`src/rtl/keypad_pkg.sv`:
```
// Shared types and constants for the 4x4 keypad scanner: key codes, debounce
// states, per-frame scan result and the row/column to key-code lookup.
package keypad_pkg;

    localparam logic [4:0] KEY_0    = 5'h00;
    localparam logic [4:0] KEY_1    = 5'h01;
    localparam logic [4:0] KEY_2    = 5'h02;
    localparam logic [4:0] KEY_3    = 5'h03;
    localparam logic [4:0] KEY_4    = 5'h04;
    localparam logic [4:0] KEY_5    = 5'h05;
    localparam logic [4:0] KEY_6    = 5'h06;
    localparam logic [4:0] KEY_7    = 5'h07;
    localparam logic [4:0] KEY_8    = 5'h08;
    localparam logic [4:0] KEY_9    = 5'h09;
    localparam logic [4:0] KEY_A    = 5'h0A;
    localparam logic [4:0] KEY_B    = 5'h0B;
    localparam logic [4:0] KEY_C    = 5'h0C;
    localparam logic [4:0] KEY_D    = 5'h0D;
    localparam logic [4:0] KEY_STAR = 5'h0E;
    localparam logic [4:0] KEY_HASH = 5'h0F;
    localparam logic [4:0] KEY_NONE = 5'h10;

    typedef enum logic [1:0] {IDLE, PRESS_WAIT, HELD} db_state_t;

    typedef enum logic [1:0] {FR_NONE, FR_KEY, FR_MULTI} frame_kind_t;

    typedef struct packed {
        frame_kind_t kind;
        logic [4:0]  code;
    } frame_result_t;

    function automatic logic [4:0] key_lookup(input logic [1:0] r, input logic [1:0] c);
        logic [4:0] code;
        code = KEY_NONE;
        case ({r, c})
            4'h0: code = KEY_1;
            4'h1: code = KEY_2;
            4'h2: code = KEY_3;
            4'h3: code = KEY_A;
            4'h4: code = KEY_4;
            4'h5: code = KEY_5;
            4'h6: code = KEY_6;
            4'h7: code = KEY_B;
            4'h8: code = KEY_7;
            4'h9: code = KEY_8;
            4'hA: code = KEY_9;
            4'hB: code = KEY_C;
            4'hC: code = KEY_STAR;
            4'hD: code = KEY_0;
            4'hE: code = KEY_HASH;
            4'hF: code = KEY_D;
        endcase
        return code;
    endfunction

endpackage

```
`src/rtl/keypad_col_scan.sv`:
```
// Column driver and row sampler: synchronizes the rows, rotates the one-hot-low
// column every SCAN_DIV cycles and assembles one result per 4-slot frame.
module keypad_col_scan
    import keypad_pkg::*;
#(
    parameter int SCAN_DIV = 1000
) (
    input  logic          clk,
    input  logic          rst_n,
    input  logic [3:0]    row,
    output logic [3:0]    col,
    output logic          frame_end,
    output frame_result_t frame_result
);

    localparam int SW = $clog2(SCAN_DIV);
    localparam logic [SW-1:0] SLOT_LAST = SW'(SCAN_DIV - 1);

    logic [3:0]    row_meta, row_sync;
    logic [SW-1:0] slot_cnt;
    logic [1:0]    col_idx;
    logic          hit_q, multi_q, hit_n, multi_n;
    logic [4:0]    code_q, code_n;
    logic [3:0]    low;
    logic [2:0]    low_cnt;
    logic [1:0]    low_row;
    logic          slot_end;

    assign slot_end  = (slot_cnt == SLOT_LAST);
    assign frame_end = slot_end && (col_idx == 2'd3);
    assign col       = ~(4'b0001 << col_idx);

    // Merge this slot's sample into the frame so far; on the frame-end cycle
    // the merged value is the frame result itself.
    always_comb begin
        // NOTE: every variable gets a default first so no path can infer a latch.
        low     = ~row_sync;
        low_cnt = '0;
        low_row = '0;
        hit_n   = hit_q;
        multi_n = multi_q;
        code_n  = code_q;
        for (int r = 0; r < 4; r++) begin
            if (low[r]) begin
                low_cnt = low_cnt + 3'd1;
                low_row = 2'(r);
            end
        end
        if (low_cnt > 3'd1 || (low_cnt == 3'd1 && hit_q)) begin
            multi_n = 1'b1;
        end else if (low_cnt == 3'd1) begin
            hit_n  = 1'b1;
            code_n = key_lookup(low_row, col_idx);
        end
        frame_result.kind = multi_n ? FR_MULTI : (hit_n ? FR_KEY : FR_NONE);
        frame_result.code = (hit_n && !multi_n) ? code_n : KEY_NONE;
    end

    always_ff @(posedge clk) begin
        // NOTE: sequential state uses non-blocking assignments only.
        if (!rst_n) begin
            row_meta <= 4'hF;
            row_sync <= 4'hF;
            slot_cnt <= '0;
            col_idx  <= '0;
            hit_q    <= 1'b0;
            multi_q  <= 1'b0;
            code_q   <= KEY_NONE;
        end else begin
            row_meta <= row;
            row_sync <= row_meta;
            if (slot_end) begin
                slot_cnt <= '0;
                col_idx  <= col_idx + 2'd1;
                if (frame_end) begin
                    hit_q   <= 1'b0;
                    multi_q <= 1'b0;
                    code_q  <= KEY_NONE;
                end else begin
                    hit_q   <= hit_n;
                    multi_q <= multi_n;
                    code_q  <= code_n;
                end
            end else begin
                slot_cnt <= slot_cnt + SW'(1);
            end
        end
    end

endmodule

```
`src/rtl/keypad_scanner.sv`:
```
// 4x4 keypad scanner with frame-based debounce. Optional macro
// KEYPAD_RELEASE_CLEAR_EN returns num to KEY_NONE when a held key is released.
module keypad_scanner
    import keypad_pkg::*;
#(
    parameter int SCAN_DIV        = 1000,
    parameter int DEBOUNCE_FRAMES = 3
) (
    input  logic       clk,
    input  logic       rst_n,
    input  logic [3:0] row,
    output logic [3:0] col,
    output logic [4:0] num,
    output logic       key_pulse
);

    localparam int CW = $clog2(DEBOUNCE_FRAMES + 1);
    localparam logic [CW-1:0] DF_C = CW'(DEBOUNCE_FRAMES);

    frame_result_t fr;
    logic          frame_end;
    db_state_t     state_q, state_n;
    logic [4:0]    cand_q, cand_n, num_n;
    logic [CW-1:0] press_q, press_n, rel_q, rel_n;
    logic          pulse_n;

    keypad_col_scan #(.SCAN_DIV(SCAN_DIV)) u_col_scan (
        .clk          (clk),
        .rst_n        (rst_n),
        .row          (row),
        .col          (col),
        .frame_end    (frame_end),
        .frame_result (fr)
    );

    always_comb begin
        state_n = state_q;
        cand_n  = cand_q;
        press_n = press_q;
        rel_n   = rel_q;
        num_n   = num;
        pulse_n = 1'b0;
        if (frame_end) begin
            case (state_q)
                IDLE: begin
                    if (fr.kind == FR_KEY) begin
                        state_n = PRESS_WAIT;
                        cand_n  = fr.code;
                        press_n = CW'(1);
                    end
                end
                PRESS_WAIT: begin
                    if (fr.kind != FR_KEY) begin
                        state_n = IDLE;
                        press_n = '0;
                    end else if (fr.code != cand_q) begin
                        cand_n  = fr.code;
                        press_n = CW'(1);
                    end else if (press_q != DF_C) begin
                        press_n = press_q + CW'(1);
                    end
                end
                HELD: begin
                    if (fr.kind != FR_NONE) begin
                        rel_n = '0;
                    end else if (rel_q != DF_C) begin
                        rel_n = rel_q + CW'(1);
                    end
                end
                default: state_n = IDLE;
            endcase

            // Checked on the next-state values so DEBOUNCE_FRAMES=1 goes IDLE->HELD in one frame.
            if (state_n == PRESS_WAIT && press_n == DF_C) begin
                state_n = HELD;
                num_n   = cand_n;
                pulse_n = 1'b1;
                press_n = '0;
                rel_n   = '0;
            end
            if (state_q == HELD && rel_n == DF_C) begin
                state_n = IDLE;
                rel_n   = '0;
`ifdef KEYPAD_RELEASE_CLEAR_EN
                num_n   = KEY_NONE;
`endif
            end
        end
    end

    always_ff @(posedge clk) begin
        if (!rst_n) begin
            state_q   <= IDLE;
            cand_q    <= KEY_NONE;
            press_q   <= '0;
            rel_q     <= '0;
            num       <= KEY_NONE;
            key_pulse <= 1'b0;
        end else begin
            state_q   <= state_n;
            cand_q    <= cand_n;
            press_q   <= press_n;
            rel_q     <= rel_n;
            num       <= num_n;
            key_pulse <= pulse_n;
        end
    end

endmodule

```
`config.mk`:
```
export PLATFORM = ihp-sg13g2
export DESIGN_NAME = keypad_scanner
export DESIGN_NICKNAME = d
export VERILOG_FILES = /design/src/rtl/keypad_pkg.sv /design/src/rtl/keypad_col_scan.sv /design/src/rtl/keypad_scanner.sv
export SDC_FILE = /design/constraint.sdc
export NUM_CORES = 1
export LEC_CHECK = 0
export ABC_AREA = 1
export BUFFER_PORTS_ARGS = -buffer_cell sg13g2_buf_2
export CORE_UTILIZATION = 52
export CTS_CLUSTER_DIAMETER = 30
export CTS_CLUSTER_SIZE = 5
export DETAILED_ROUTE_END_ITERATION = 10
export PLACE_DENSITY = 0.72
export SKIP_LAST_GASP = 1
export SLEW_MARGIN = 20
export SYNTH_ARGS = -nofsm -noshare
export SYNTH_HDL_FRONTEND = slang
export SYNTH_SLANG_ARGS = --single-unit
```
`constraint.sdc`:
```
create_clock -name clk -period 2.03 [get_ports clk]
set_input_delay 0.3045 -clock clk [delete_from_list [all_inputs] [get_ports clk]]
set_output_delay 0.3045 -clock clk [all_outputs]
set_load 0.02 [all_outputs]
```
* Word level (Yosys, flattened, before mapping)
Memory sizes are Yosys's and may differ from the RTL's. Index checks and enable logic that the tools add are counted.
Word-level totals: word-level logic and storage cells 93, bits of input ports 6, flip-flop bits (word level) 44, output and inout port bits 10, bits in read-only memories 64, memories 1
Memory list:
- (name not given) | words 16, width 4, read ports 1, clocked after memory_dff 0, wr ports 0, RTL line keypad_pkg.sv:35 | case ({r, c})
Operators by class: shift operators 1, reduce and logical (&&, ||, !) cells 12, equality and inequality tests 13, add/subtract/negate cells 7, multiplexer cells 42, bitwise operators 3, order comparisons 1
Operator list (count):
- $mux 2 | 20
- $mux 5 | 7
- $add 10x1->10 const B | 1
- $eq 10x10->1 const B | 1
- $pmux 5 s2 | 1
- $mux 1 | 9
- $mux 3 | 3
- $eq 2x2->1 const B | 4
- $not 4->4 | 2
- $add 2x1->2 const B | 3
- $add 3x1->3 const B | 2
- $eq 2x1->1 const B | 3
- $pmux 2 s3 | 1
- $logic_and 1x1->1 | 5
- $ne 5x5->1 | 1
- $ne 2x2->1 const B | 2
- $pmux 2 s2 | 1
- $reduce_and 2->1 | 2
- $shl 1x2->4 const A | 1
- $eq 3x1->1 const B | 1
- $gt 3x1->1 const B | 1
- $add 1x1->2 const B | 1
- $logic_not 2->1 | 1
- $ne 2x1->1 const B | 1
- other kinds (5) | 5

* Logic depth before layout (Yosys ltp)
Gate-level depths: netlist (run 1).
depth after elaboration 27, depth in mapped cells 19, mapped depth without buffers 19

* Modules after synthesis
Synthesis (run 1) repeated with hierarchy kept, for this count alone.
Second synthesis, totals: cells, all modules 300, area total of the unflattened synthesis 4339.9 um^2
Modules (own cells, without submodules):
- keypad_col_scan | seq. area each 1322.7 um^2, area an instance 2511.1 um^2, instances 1, cells an instance 170
- keypad_scanner | seq. area each 832.8 um^2, area an instance 1828.8 um^2, instances 1, cells an instance 130

* Worst setup path after synthesis (run 1)
No wires, ideal clock.
kind reg-to-reg, start point reg u_col_scan.row_sync[3], end point reg num[0], arrival 1474 ps, cell stages (with the launch flop) 16, library setup time 121 ps, clock period less this slack 1595 ps, path buffers 0, setup slack 435 ps, required time 1909 ps, cell sequence dfrbpq_1 nand2_2 nor2_2 nor2_2 nor2_1 nor2_1 nor2_2 nand2_1 xnor2_1 nand2_2 nor2b_2 nand2_2 nor3_2 nand3_1 nand3_1 nand2_1
On the way: cells in the longest elaborated chain, start to end 17, elaborated cells on any way between the ends 38, classes of those cells order compare: 1; eq/ne: 6; mux: 23; bitwise: 1; reduce/logical: 6; memory: 1
RTL lines:
- from (decl) | RTL line keypad_col_scan.sv:19 | logic [3:0] row_meta, row_sync;
- from (signal assigned) | RTL line keypad_col_scan.sv:71 | row_sync <= row_meta;
- $not 4->4 (*) | RTL line keypad_col_scan.sv:37 | low = ~row_sync;
- branches (longest 16 deep; another with $mem_v2 16x4)
- to (signal assigned) | RTL line keypad_scanner.sv:104 | num <= num_n;
- to (decl) | RTL line keypad_scanner.sv:13 | output logic [4:0] num,
Mark *: on every way between the ends. The select of a mux whose other input is x is not followed. A chain may end at the register's enable or synchronous reset.

* Worst setup path after layout (run 1)
start point reg u_col_scan.row_sync[2], end point reg press_q[1]
On the way: cells in the longest elaborated chain, start to end 19, elaborated cells on any way between the ends 37, classes of those cells add/sub: 1; order compare: 1; eq/ne: 6; mux: 22; bitwise: 1; reduce/logical: 5; memory: 1
RTL lines:
- $not 4->4 (*) | RTL line keypad_col_scan.sv:37
- branches (longest 17 deep; another with $add 3x1->3)
- $mux 2 (*) | RTL line keypad_scanner.sv:74 | if (state_n == PRESS_WAIT && press_n == DF_C) begin
- to (signal assigned) | RTL line keypad_scanner.sv:102 | press_q <= press_n;
- to (decl) | RTL line keypad_scanner.sv:24 | logic [CW-1:0] press_q, press_n, rel_q, rel_n;
Marks and branches as above.

==> impl_metrics.py, run 1 <==
metrics = {
    "clock_network": {
        "clock_latency_ps": 230,
        "cts_tree": "done",
        "clk_pin_slew_worst_paths_ps": 40,
        "cts_buffer_depth": 2,
        "clockRootBuffer": "buf_4",
        "htreeDepth": 3,
        "numCtsBuffers": 9,
        "cts.sinks": 44,
        "cts_hold_buf": 0,
    },
    "route": {
        "via_per_inst": 5.075,
        "drcViolationCount": 0,
        "first_pass_iters": 4,
        "vias": 1959,
        "wire_per_inst_um": 16.50,
        "drt-total-wl_mm": 6.369,
        "ant_nets": 0,
        "drt-initial-drc-count": 68,
    },
    "timing": {
        "timing.setup.tns_ps": 0,
        "skew_ps": 4.000,
        "min_period_ps": 1787,
        "worst_pin_slew_ps": 316.5,
        "setup_viol": 0,
        "rsz0062_at_grt": "no",
        "fmax_mhz": 559.6,
        "relSlewSlack": 0.8738,
        "timing.final.max_slew_violations": 0,
        "drv_fanout": 0,
        "hold_viol_final": 0,
        "finalCritPeriodShare": 0.8804,
    },
    "die": {
        "tap_cells": 0,
        "row_count": 23,
        "die_area_um2": 15800,
        "core_um2": 7845,
        "die_h_um": 125.7,
        "ioPinCount": 16,
        "start_util": 0.5451,
        "die_w_um": 125.7,
    },
    "synth": {
        "synth_seq_cells": 44,
        "synth_area_leaders": "dfrbpq_1 50%, nand2_1 14%, inv_1 5.2%",
        "synthDistinctLibCells": 22,
        "avgSynthCellArea_um2": 13.84,
        "yosysSeqAreaShare": 0.5040,
        "ys_warn_count": 1,
        "synth_area_leader_cell": "dfrbpq_1",
        "syn_inst": 309,
        "syn_area_um2": 4277,
        "synth_top_area_share": 0.5040,
    },
    "grt": {
        "grt_first_pass_wirelength_mm": 10.48,
        "overflow": 0,
        "grt_pass1_vias": 1853,
        "antenna_found_initial": 0,
        "grtUsageTotal": 0.05949,
        "grt_max_degree": 9,
    },
    "place": {
        "hpwl_mm": 4.927,
        "port_buffers": 15,
        "place_congestion": 0.4541,
        "placed_cells": 369,
    },
    "pwr": {
        "pwr_density_cell_nw_per_um2": 328.0,
        "p_leak_uw": 0.1978,
        "vdd.ir_drop.worst_mv": 3.630,
    },
    "worst_setup_path": {
        "critPathKind": "flip-flop to flip-flop",
        "path_max_fanout": 6,
        "critPathMaxStageDelay_ps": 220,
        "start_kind": "flip-flop",
        "arrival_ps": 1880,
        "crit_family": "simple AND/OR/NAND/NOR gates",
        "r2r_slack_ps": 240,
        "cp_num_buf_inv": 1,
        "worstSetupEndpointType": "flip-flop",
        "cp_common_cell": "nand2_1",
        "crit_chain": "nand2_2 > nor2_2 > inv_1 > nand2_1 > nand3_1 > nand2_1 > nand2_1 > nand2_1 > xnor2_1 > nor2_2 > nand3_1 > nand2_1 > nand2_1 > nand2_1 > nand2_1 > o21ai_1",
        "critPathRequiredTime_ps": 2130,
        "cp_slowest_cell": "dfrbpq_1",
    },
    "final_layout": {
        "final_layout_size_suffix_gt1_frac": 0.1192,
        "fin_nets": 390,
        "antennaDiodeCount": 0,
        "fin_cells": 386,
        "synthToLayoutAreaGrowth_pct": 15.32,
    },
    "hold_path": {
        "holdCritPathClass": "input pin to flip-flop",
    },
    "status": {
        "status": "finished, final reports clean",
    },
    "job": {
        "cap_violations": 0,
    },
}
path summary, 6_finish.rpt:
kind | to | from | cells after the start
max | press_q[1] | u_col_scan.row_sync[2] | 16
min | u_col_scan.row_meta[2] | row[2] | 2
max reg2reg | press_q[1] | u_col_scan.row_sync[2] | 16
min reg2reg | u_col_scan.row_sync[2] | u_col_scan.row_meta[2] | 1
layout by cell type (no fill, tap or decap), types with 10 or more instances in the layout:
cell      Yosys  layout
o21ai_1      24      24
buf_2         0      15
buf_4         0      10
tiehi         1      44
nand3_1      13      13
nand2_1      85      85
nor3_1       11      11
nand2b_1     10      10
a21oi_1      17      17
dfrbpq_1     44      42
inv_1        41      45
nor2_1       30      30
routing by layer:
| metal | vias up | GRT usage | wire length (µm) |
|---|---|---|---|
| Metal5 | - | 0 | 0 |
| Metal3 | 37 | 0.08906 | 2556 |
| Metal1 | 1110 | - | - |
| Metal2 | 812 | 0.1567 | 3614 |
| Metal4 | 0 | 0.0009055 | 198 |
cells in the mapped netlist:
library cell / count
nand3_1: 13
and2_1: 2
xnor2_1: 4
inv_2: 1
nand2b_2: 1
nor3_1: 11
nor2_2: 5
nand2_2: 7
nand4_1: 2
nor2b_1: 2
nor2b_2: 3
nand2_1: 85
a21oi_1: 17
o21ai_1: 24
nor3_2: 2
buf_1: 3
tiehi: 1
nor2_1: 30
dfrbpq_1: 44
inv_1: 41
nand2b_1: 10
xor2_1: 1
power breakdown:
part | internal (µW) | total (µW) | switching [µW]
clock network | 169 | 356 | 187
logic | 31.4 | 98.5 | 67.1
registers | 1160 | 1160 | 4.39
total | 1360 | 1620 | 259
flip-flops by register name, summed over array words and instances, names as in the netlist, 4 cells and up:
| signal | cells |
|---|---|
| u_col_scan.slot_cnt | 10 |
| cand_q | 5 |
| num | 5 |
| u_col_scan.code_q | 5 |
| u_col_scan.row_meta | 4 |
| u_col_scan.row_sync | 4 |
kinds of logic after synthesis:
| group | Yosys count | share of synthesized area |
|---|---|---|
| other | 1 | 0.001697 |
| XOR/XNOR | 5 | 0.01697 |
| AND/OR/NAND/NOR | 173 | 0.3314 |
| flip-flops | 44 | 0.5040 |
| AO/OA/AOI/OAI | 41 | 0.08697 |
| buffers and inverters | 45 | 0.05897 |
repair_timing:
action,in CTS,in global routing
setup endpoints to repair,0,9
hold endpoints to repair,0,0
setup buffers,0,4
gates resized for setup,0,2
layout make-up:
type / count / area (µm²)
multi-input cells: 219 / 1862
fillers: 426 / 2914
inverters: 42 / 230.4
clock inverters: 4 / 21.77
clock buffers: 9 / 130.6
flip-flops and latches: 44 / 2159
tie cells: 44 / 319.3
repair buffers: 24 / 208.7
metrics by stage:
stage | total power [µW] | hold WS (ps) | worst slack [ps] | area [µm²] | utilization
floorplan | 1250 | 246.3 | 435.3 | 4589 | -
global placement | 1270 | 254.3 | 225.8 | 4739 | 0.6041
detailed placement | 1271 | 258.3 | 152.4 | 4739 | 0.6041
CTS | 1631 | 208.4 | 114.2 | 4892 | 0.6235
global route | 1685 | 204.1 | 1.048 | 4932 | 0.6286
finish | 1618 | 227.4 | 242.9 | 4932 | 0.6286
Note: power is estimated with default switching activity, not from simulation.
==> inputs of run 2 (changes only) <==
--- a/config.mk
+++ b/config.mk
@@ -7,11 +7,14 @@
 export LEC_CHECK = 0
 export ABC_AREA = 1
 export BUFFER_PORTS_ARGS = -buffer_cell sg13g2_buf_2
+export CORE_MARGIN = 30
 export CORE_UTILIZATION = 52
+export CTS_BUF_LIST = sg13g2_buf_16
 export CTS_CLUSTER_DIAMETER = 30
 export CTS_CLUSTER_SIZE = 5
 export DETAILED_ROUTE_END_ITERATION = 10
 export PLACE_DENSITY = 0.72
+export REMOVE_ABC_BUFFERS = 1
 export SKIP_LAST_GASP = 1
 export SLEW_MARGIN = 20
 export SYNTH_ARGS = -nofsm -noshare
==> impl_metrics.py, run 2 (same netlist as run 1, synthesis figures left out) <==
metrics = {
    "timing": {
        "fmax_mhz": 556.6,
        "min_period_ps": 1796,
        "worst_pin_slew_ps": 336.5,
        "timing.final.max_slew_violations": 0,
        "finalCritPeriodShare": 0.8850,
        "hold_viol_final": 0,
        "setup_viol": 0,
        "drv_fanout": 0,
        "timing.setup.tns_ps": 0,
        "relSlewSlack": 0.8658,
        "skew_ps": 2.982,
        "rsz0062_at_grt": "no",
    },
    "die": {
        "die_area_um2": 22710,
        "core_um2": 7845,
        "ioPinCount": 16,
        "start_util": 0.5451,
        "row_count": 23,
        "die_w_um": 150.7,
        "tap_cells": 0,
        "die_h_um": 150.7,
    },
    "clock_network": {
        "cts_buffer_depth": 2,
        "clockRootBuffer": "buf_16",
        "clk_pin_slew_worst_paths_ps": 20,
        "cts_resized": 0,
        "cts_tree": "done",
        "clock_latency_ps": 160,
        "htreeDepth": 3,
        "cts.sinks": 44,
        "numCtsBuffers": 9,
    },
    "worst_setup_path": {
        "cp_num_buf_inv": 1,
        "worstSetupEndpointType": "flip-flop",
        "crit_family": "simple AND/OR/NAND/NOR gates",
        "cp_num_cells": 16,
        "arrival_ps": 1840,
        "critPathRequiredTime_ps": 2070,
        "start_kind": "flip-flop",
        "path_max_fanout": 8,
        "critPathKind": "flip-flop to flip-flop",
        "reg2reg_depth": 16,
        "cp_slowest_cell": "dfrbpq_1",
        "critPathMaxStageDelay_ps": 230,
        "crit_chain": "nand2_2 > nor2_2 > nor2_2 > nor2_1 > nor2_1 > nor2_2 > nand2_1 > xnor2_1 > nand2_2 > nor2b_2 > nand2_2 > nor3_2 > nand3_1 > buf_4 > nand3_1 > nand2_1",
    },
    "final_layout": {
        "layout.cells.most_common": "nand2_1",
        "final_util": 0.6607,
        "synthToLayoutAreaGrowth_pct": 21.21,
        "top_register": "u_col_scan.slot_cnt",
        "finish.instance_area_um2": 5184,
        "final_cell_mix": "85 x nand2_1, 45 x inv_1, 44 x dfrbpq_1, 44 x tiehi, 30 x nor2_1",
        "antennaDiodeCount": 0,
        "fin_nets": 387,
        "largest_register_ffs": 10,
        "fill_cells": 399,
        "final_layout_size_suffix_gt1_frac": 0.1149,
    },
    "status": {
        "status": "finished, final reports clean",
    },
    "pwr": {
        "clockPowerShare": 0.419,
        "intPower_uw": 1843,
        "pwr_density_cell_nw_per_um2": 420.2,
        "p_seq_frac": 0.536,
        "power_switching_uw": 334.8,
        "combPwrFrac": 0.044,
        "p_leak_uw": 0.1933,
        "vdd.ir_drop.worst_mv": 5.870,
        "power_uw": 2178,
        "switching_share": 0.1537,
    },
    "route": {
        "via_per_inst": 5.008,
        "drt-initial-drc-count": 118,
        "vias": 1918,
        "wire_per_inst_um": 17.05,
        "drt-total-wl_mm": 6.530,
        "first_pass_iters": 4,
        "drcViolationCount": 0,
        "ant_nets": 0,
    },
    "job": {
        "cap_violations": 0,
    },
    "grt": {
        "grt_first_pass_wirelength_mm": 10.88,
        "overflow": 0,
        "grt_max_degree": 9,
        "antenna_found_initial": 0,
        "grt_pass1_vias": 1954,
        "grtUsageTotal": 0.04255,
    },
    "place": {
        "hpwl_mm": 5.154,
        "dpl_cell_area_um2": 4739,
        "port_buffers": 15,
        "place_congestion": 0.4716,
    },
    "hold_path": {
        "holdCritPathClass": "flip-flop to flip-flop",
        "whs_path_depth": 1,
    },
}
run 2: cell types whose count changed in the layout (fill, tap and decap cells not counted):
cell / change
dfrbpq_2: -2
buf_16: +9
buf_4: -9
buf_1: -3
dfrbpq_1: +2
run 2: stage by stage:
| step | hold slack (ps) | setup WS, ps | instances |
|---|---|---|---|
| after floorplan | 246.3 | 430.0 | 349 |
| after global placement | 255.3 | 220.6 | 369 |
| after detailed placement | 256.3 | 170.9 | 369 |
| after CTS | 262.6 | 160.6 | 382 |
| after global routing | 270.7 | 11.59 | 383 |
| final | 260.7 | 233.5 | 383 |
run 2: timing repair:
item | CTS | global route
hold buffers | 0 | 0
hold endpoints to repair | 0 | 0
setup endpoints to repair | 0 | 5
setup buffers | 0 | 1
run 2: worst paths after layout:
kind,start,endpoint,slack (ps)
worst max-delay path,u_col_scan.row_sync[3],num[2],230
worst max register to register,u_col_scan.row_sync[3],num[2],230
worst min register to register,u_col_scan.row_meta[3],u_col_scan.row_sync[3],260
worst min-delay path,u_col_scan.row_meta[3],u_col_scan.row_sync[3],260
run 2: cell type report:
class	instances	area (µm²)	area share
sequential	44	2156	0.4158
multi-input combinational	219	1862	0.3591
clock buffer	9	408.2	0.07875
tie	44	319.3	0.06160
inverter	42	230.4	0.04445
timing repair buffer	21	186.9	0.03605
clock inverter	4	21.77	0.004200
run 2: worst reg2reg max path, stage by stage, from the launching register on:
cell	delay, ps
dfrbpq_1	230
nand2_2	120
nor2_2	90
nor2_2	60
nor2_1	80
nor2_1	70
nor2_2	170
nand2_1	100
xnor2_1	100
nand2_2	70
nor2b_2	60
nand2_2	50
nor3_2	160
nand3_1	120
buf_4	110
nand3_1	40
nand2_1	50
run 2: routing by layer:
metal,GRT usage,wire (µm),up-vias
Metal2,0.1092,3731,788
Metal3,0.06599,2706,21
Metal1,-,-,1109
Metal5,0,0,-
Metal4,0,91,0
run 2: power by group through the flow:
stage / registers [µW] / logic [µW] / clock network, µW
finish: 1170 / 96.5 / 913
global placement: 1180 / 94.4 / 0
global route: 1170 / 110 / 962
CTS: 1170 / 95.5 / 932
floorplan: 1180 / 70.7 / 0
detailed placement: 1180 / 94.8 / 0
==> inputs of run 3 (changes only) <==
--- a/config.mk
+++ b/config.mk
@@ -7,14 +7,12 @@
 export LEC_CHECK = 0
 export ABC_AREA = 1
 export BUFFER_PORTS_ARGS = -buffer_cell sg13g2_buf_2
-export CORE_MARGIN = 30
 export CORE_UTILIZATION = 52
 export CTS_BUF_LIST = sg13g2_buf_16
 export CTS_CLUSTER_DIAMETER = 30
 export CTS_CLUSTER_SIZE = 5
 export DETAILED_ROUTE_END_ITERATION = 10
 export PLACE_DENSITY = 0.72
-export REMOVE_ABC_BUFFERS = 1
 export SKIP_LAST_GASP = 1
 export SLEW_MARGIN = 20
 export SYNTH_ARGS = -nofsm -noshare
==> impl_metrics.py, run 3 (same netlist as run 1, synthesis figures left out) <==
metrics = {
    "status": {
        "status": "finished, final reports clean",
    },
    "timing": {
        "timing.final.max_slew_violations": 0,
        "hold_viol_final": 0,
        "timing.setup.tns_ps": 0,
        "setup_viol": 0,
        "relSlewSlack": 0.8703,
        "min_period_ps": 1808,
        "worst_pin_slew_ps": 325.2,
        "fmax_mhz": 553.2,
        "skew_ps": 3.158,
        "drv_fanout": 0,
        "finalCritPeriodShare": 0.8904,
    },
    "clock_network": {
        "cts_buffer_depth": 2,
        "clockRootBuffer": "buf_16",
        "clk_pin_slew_worst_paths_ps": 20,
        "cts_tree": "done",
        "htreeDepth": 3,
        "cts.sinks": 44,
        "numCtsBuffers": 9,
        "cts_hold_buf": 0,
        "clock_latency_ps": 160,
    },
    "route": {
        "ant_nets": 0,
        "vias": 1996,
        "drt-initial-drc-count": 89,
        "via_per_inst": 5.171,
        "first_pass_iters": 4,
        "drcViolationCount": 0,
        "drt-total-wl_mm": 6.415,
        "wire_per_inst_um": 16.62,
    },
    "die": {
        "die_h_um": 125.7,
        "die_w_um": 125.7,
        "ioPinCount": 16,
        "tap_cells": 0,
        "die_area_um2": 15800,
        "row_count": 23,
        "core_um2": 7845,
        "start_util": 0.5451,
    },
    "job": {
        "cap_violations": 0,
    },
    "pwr": {
        "vdd.ir_drop.worst_mv": 5.157,
        "p_leak_uw": 0.1910,
        "pwr_density_cell_nw_per_um2": 418.8,
    },
    "final_layout": {
        "synthToLayoutAreaGrowth_pct": 21.76,
        "final_layout_size_suffix_gt1_frac": 0.1166,
        "largest_register_ffs": 10,
        "final_cell_mix": "85 x nand2_1, 45 x inv_1, 44 x tiehi, 43 x dfrbpq_1, 30 x nor2_1",
        "antennaDiodeCount": 0,
        "top_register": "u_col_scan.slot_cnt",
        "layout.cells.most_common": "nand2_1",
        "fin_nets": 390,
        "fin_cells": 386,
    },
    "worst_setup_path": {
        "path_max_fanout": 6,
        "critPathRequiredTime_ps": 2060,
        "worstSetupEndpointType": "flip-flop",
        "critPathKind": "flip-flop to flip-flop",
        "start_kind": "flip-flop",
        "arrival_ps": 1840,
    },
    "place": {
        "port_buffers": 15,
        "placed_cells": 369,
        "place_congestion": 0.4541,
        "hpwl_mm": 4.927,
    },
    "grt": {
        "overflow": 0,
        "grt_pass1_vias": 1844,
        "grt_first_pass_wirelength_mm": 10.60,
        "grtUsageTotal": 0.05962,
        "antenna_found_initial": 0,
        "grt_max_degree": 9,
    },
    "hold_path": {
        "holdCritPathClass": "flip-flop to flip-flop",
    },
}
-- run 3: changes by cell type in the layout (fill, tap and decap cells not counted), sizes merged --
cell  previous run  this run
buf             30        33
-- run 3: area by class of cell --
cell class / count / area, µm²
multi-input combinational: 219 / 1862
timing repair buffer: 24 / 208.7
fill: 401 / 2638
clock inverter: 4 / 21.77
tie: 44 / 319.3
clock buffer: 9 / 408.2
inverter: 42 / 230.4
sequential: 44 / 2157
-- run 3: critical path, stage by stage, from the launching register on --
cell	delay, ps
dfrbpq_1	230
nand2_2	110
nor2_2	90
inv_1	40
nand2_1	30
nand3_1	220
nand2_1	80
nand2_1	120
nand2_1	60
xnor2_1	80
nor2_2	80
nand3_1	90
nand2_1	40
nand2_1	100
nand2_1	100
nand2_1	110
o21ai_1	110
-- run 3: worst paths after layout --
| path | from | to | slack (ps) | cells past startpoint |
|---|---|---|---|---|
| max | u_col_scan.row_sync[3] | press_q[1] | 220 | 16 |
| max reg2reg | u_col_scan.row_sync[3] | press_q[1] | 220 | 16 |
| min reg2reg | u_col_scan.row_meta[2] | u_col_scan.row_sync[2] | 260 | 1 |
| min | u_col_scan.row_meta[2] | u_col_scan.row_sync[2] | 260 | 1 |
-- run 3: repair_timing --
item | 4_1_cts | 5_1_grt
endpoints found under the setup margin | 0 | 8
setup buffers | 0 | 4
gates resized for setup | 0 | 1
-- run 3: per-stage QoR --
step / instance area, µm² / hold slack, ps / total power (µW) / worst slack, ps / util
after floorplan: 4589 / 246.3 / 1250 / 435.3 / -
after global placement: 4739 / 254.3 / 1270 / 225.8 / 0.6041
after detailed placement: 4739 / 258.3 / 1271 / 152.4 / 0.6041
after CTS: 5169 / 264.8 / 2193 / 129.0 / 0.6589
after global routing: 5207 / 272.5 / 2248 / -9.041 / 0.6637
final: 5207 / 262.1 / 2181 / 222.4 / 0.6637
-- run 3: report_power, final --
part	internal, µW	switching, µW
registers	1160	4.31
clock network	649	264
logic	31.4	67.4
-- run 3: per-layer routing --
metal	track usage	vias up	wire length, µm
Metal2	0.1582	858	3707
Metal5	0	-	0
Metal4	0	0	107
Metal3	0.08906	25	2600
Metal1	-	1113	-
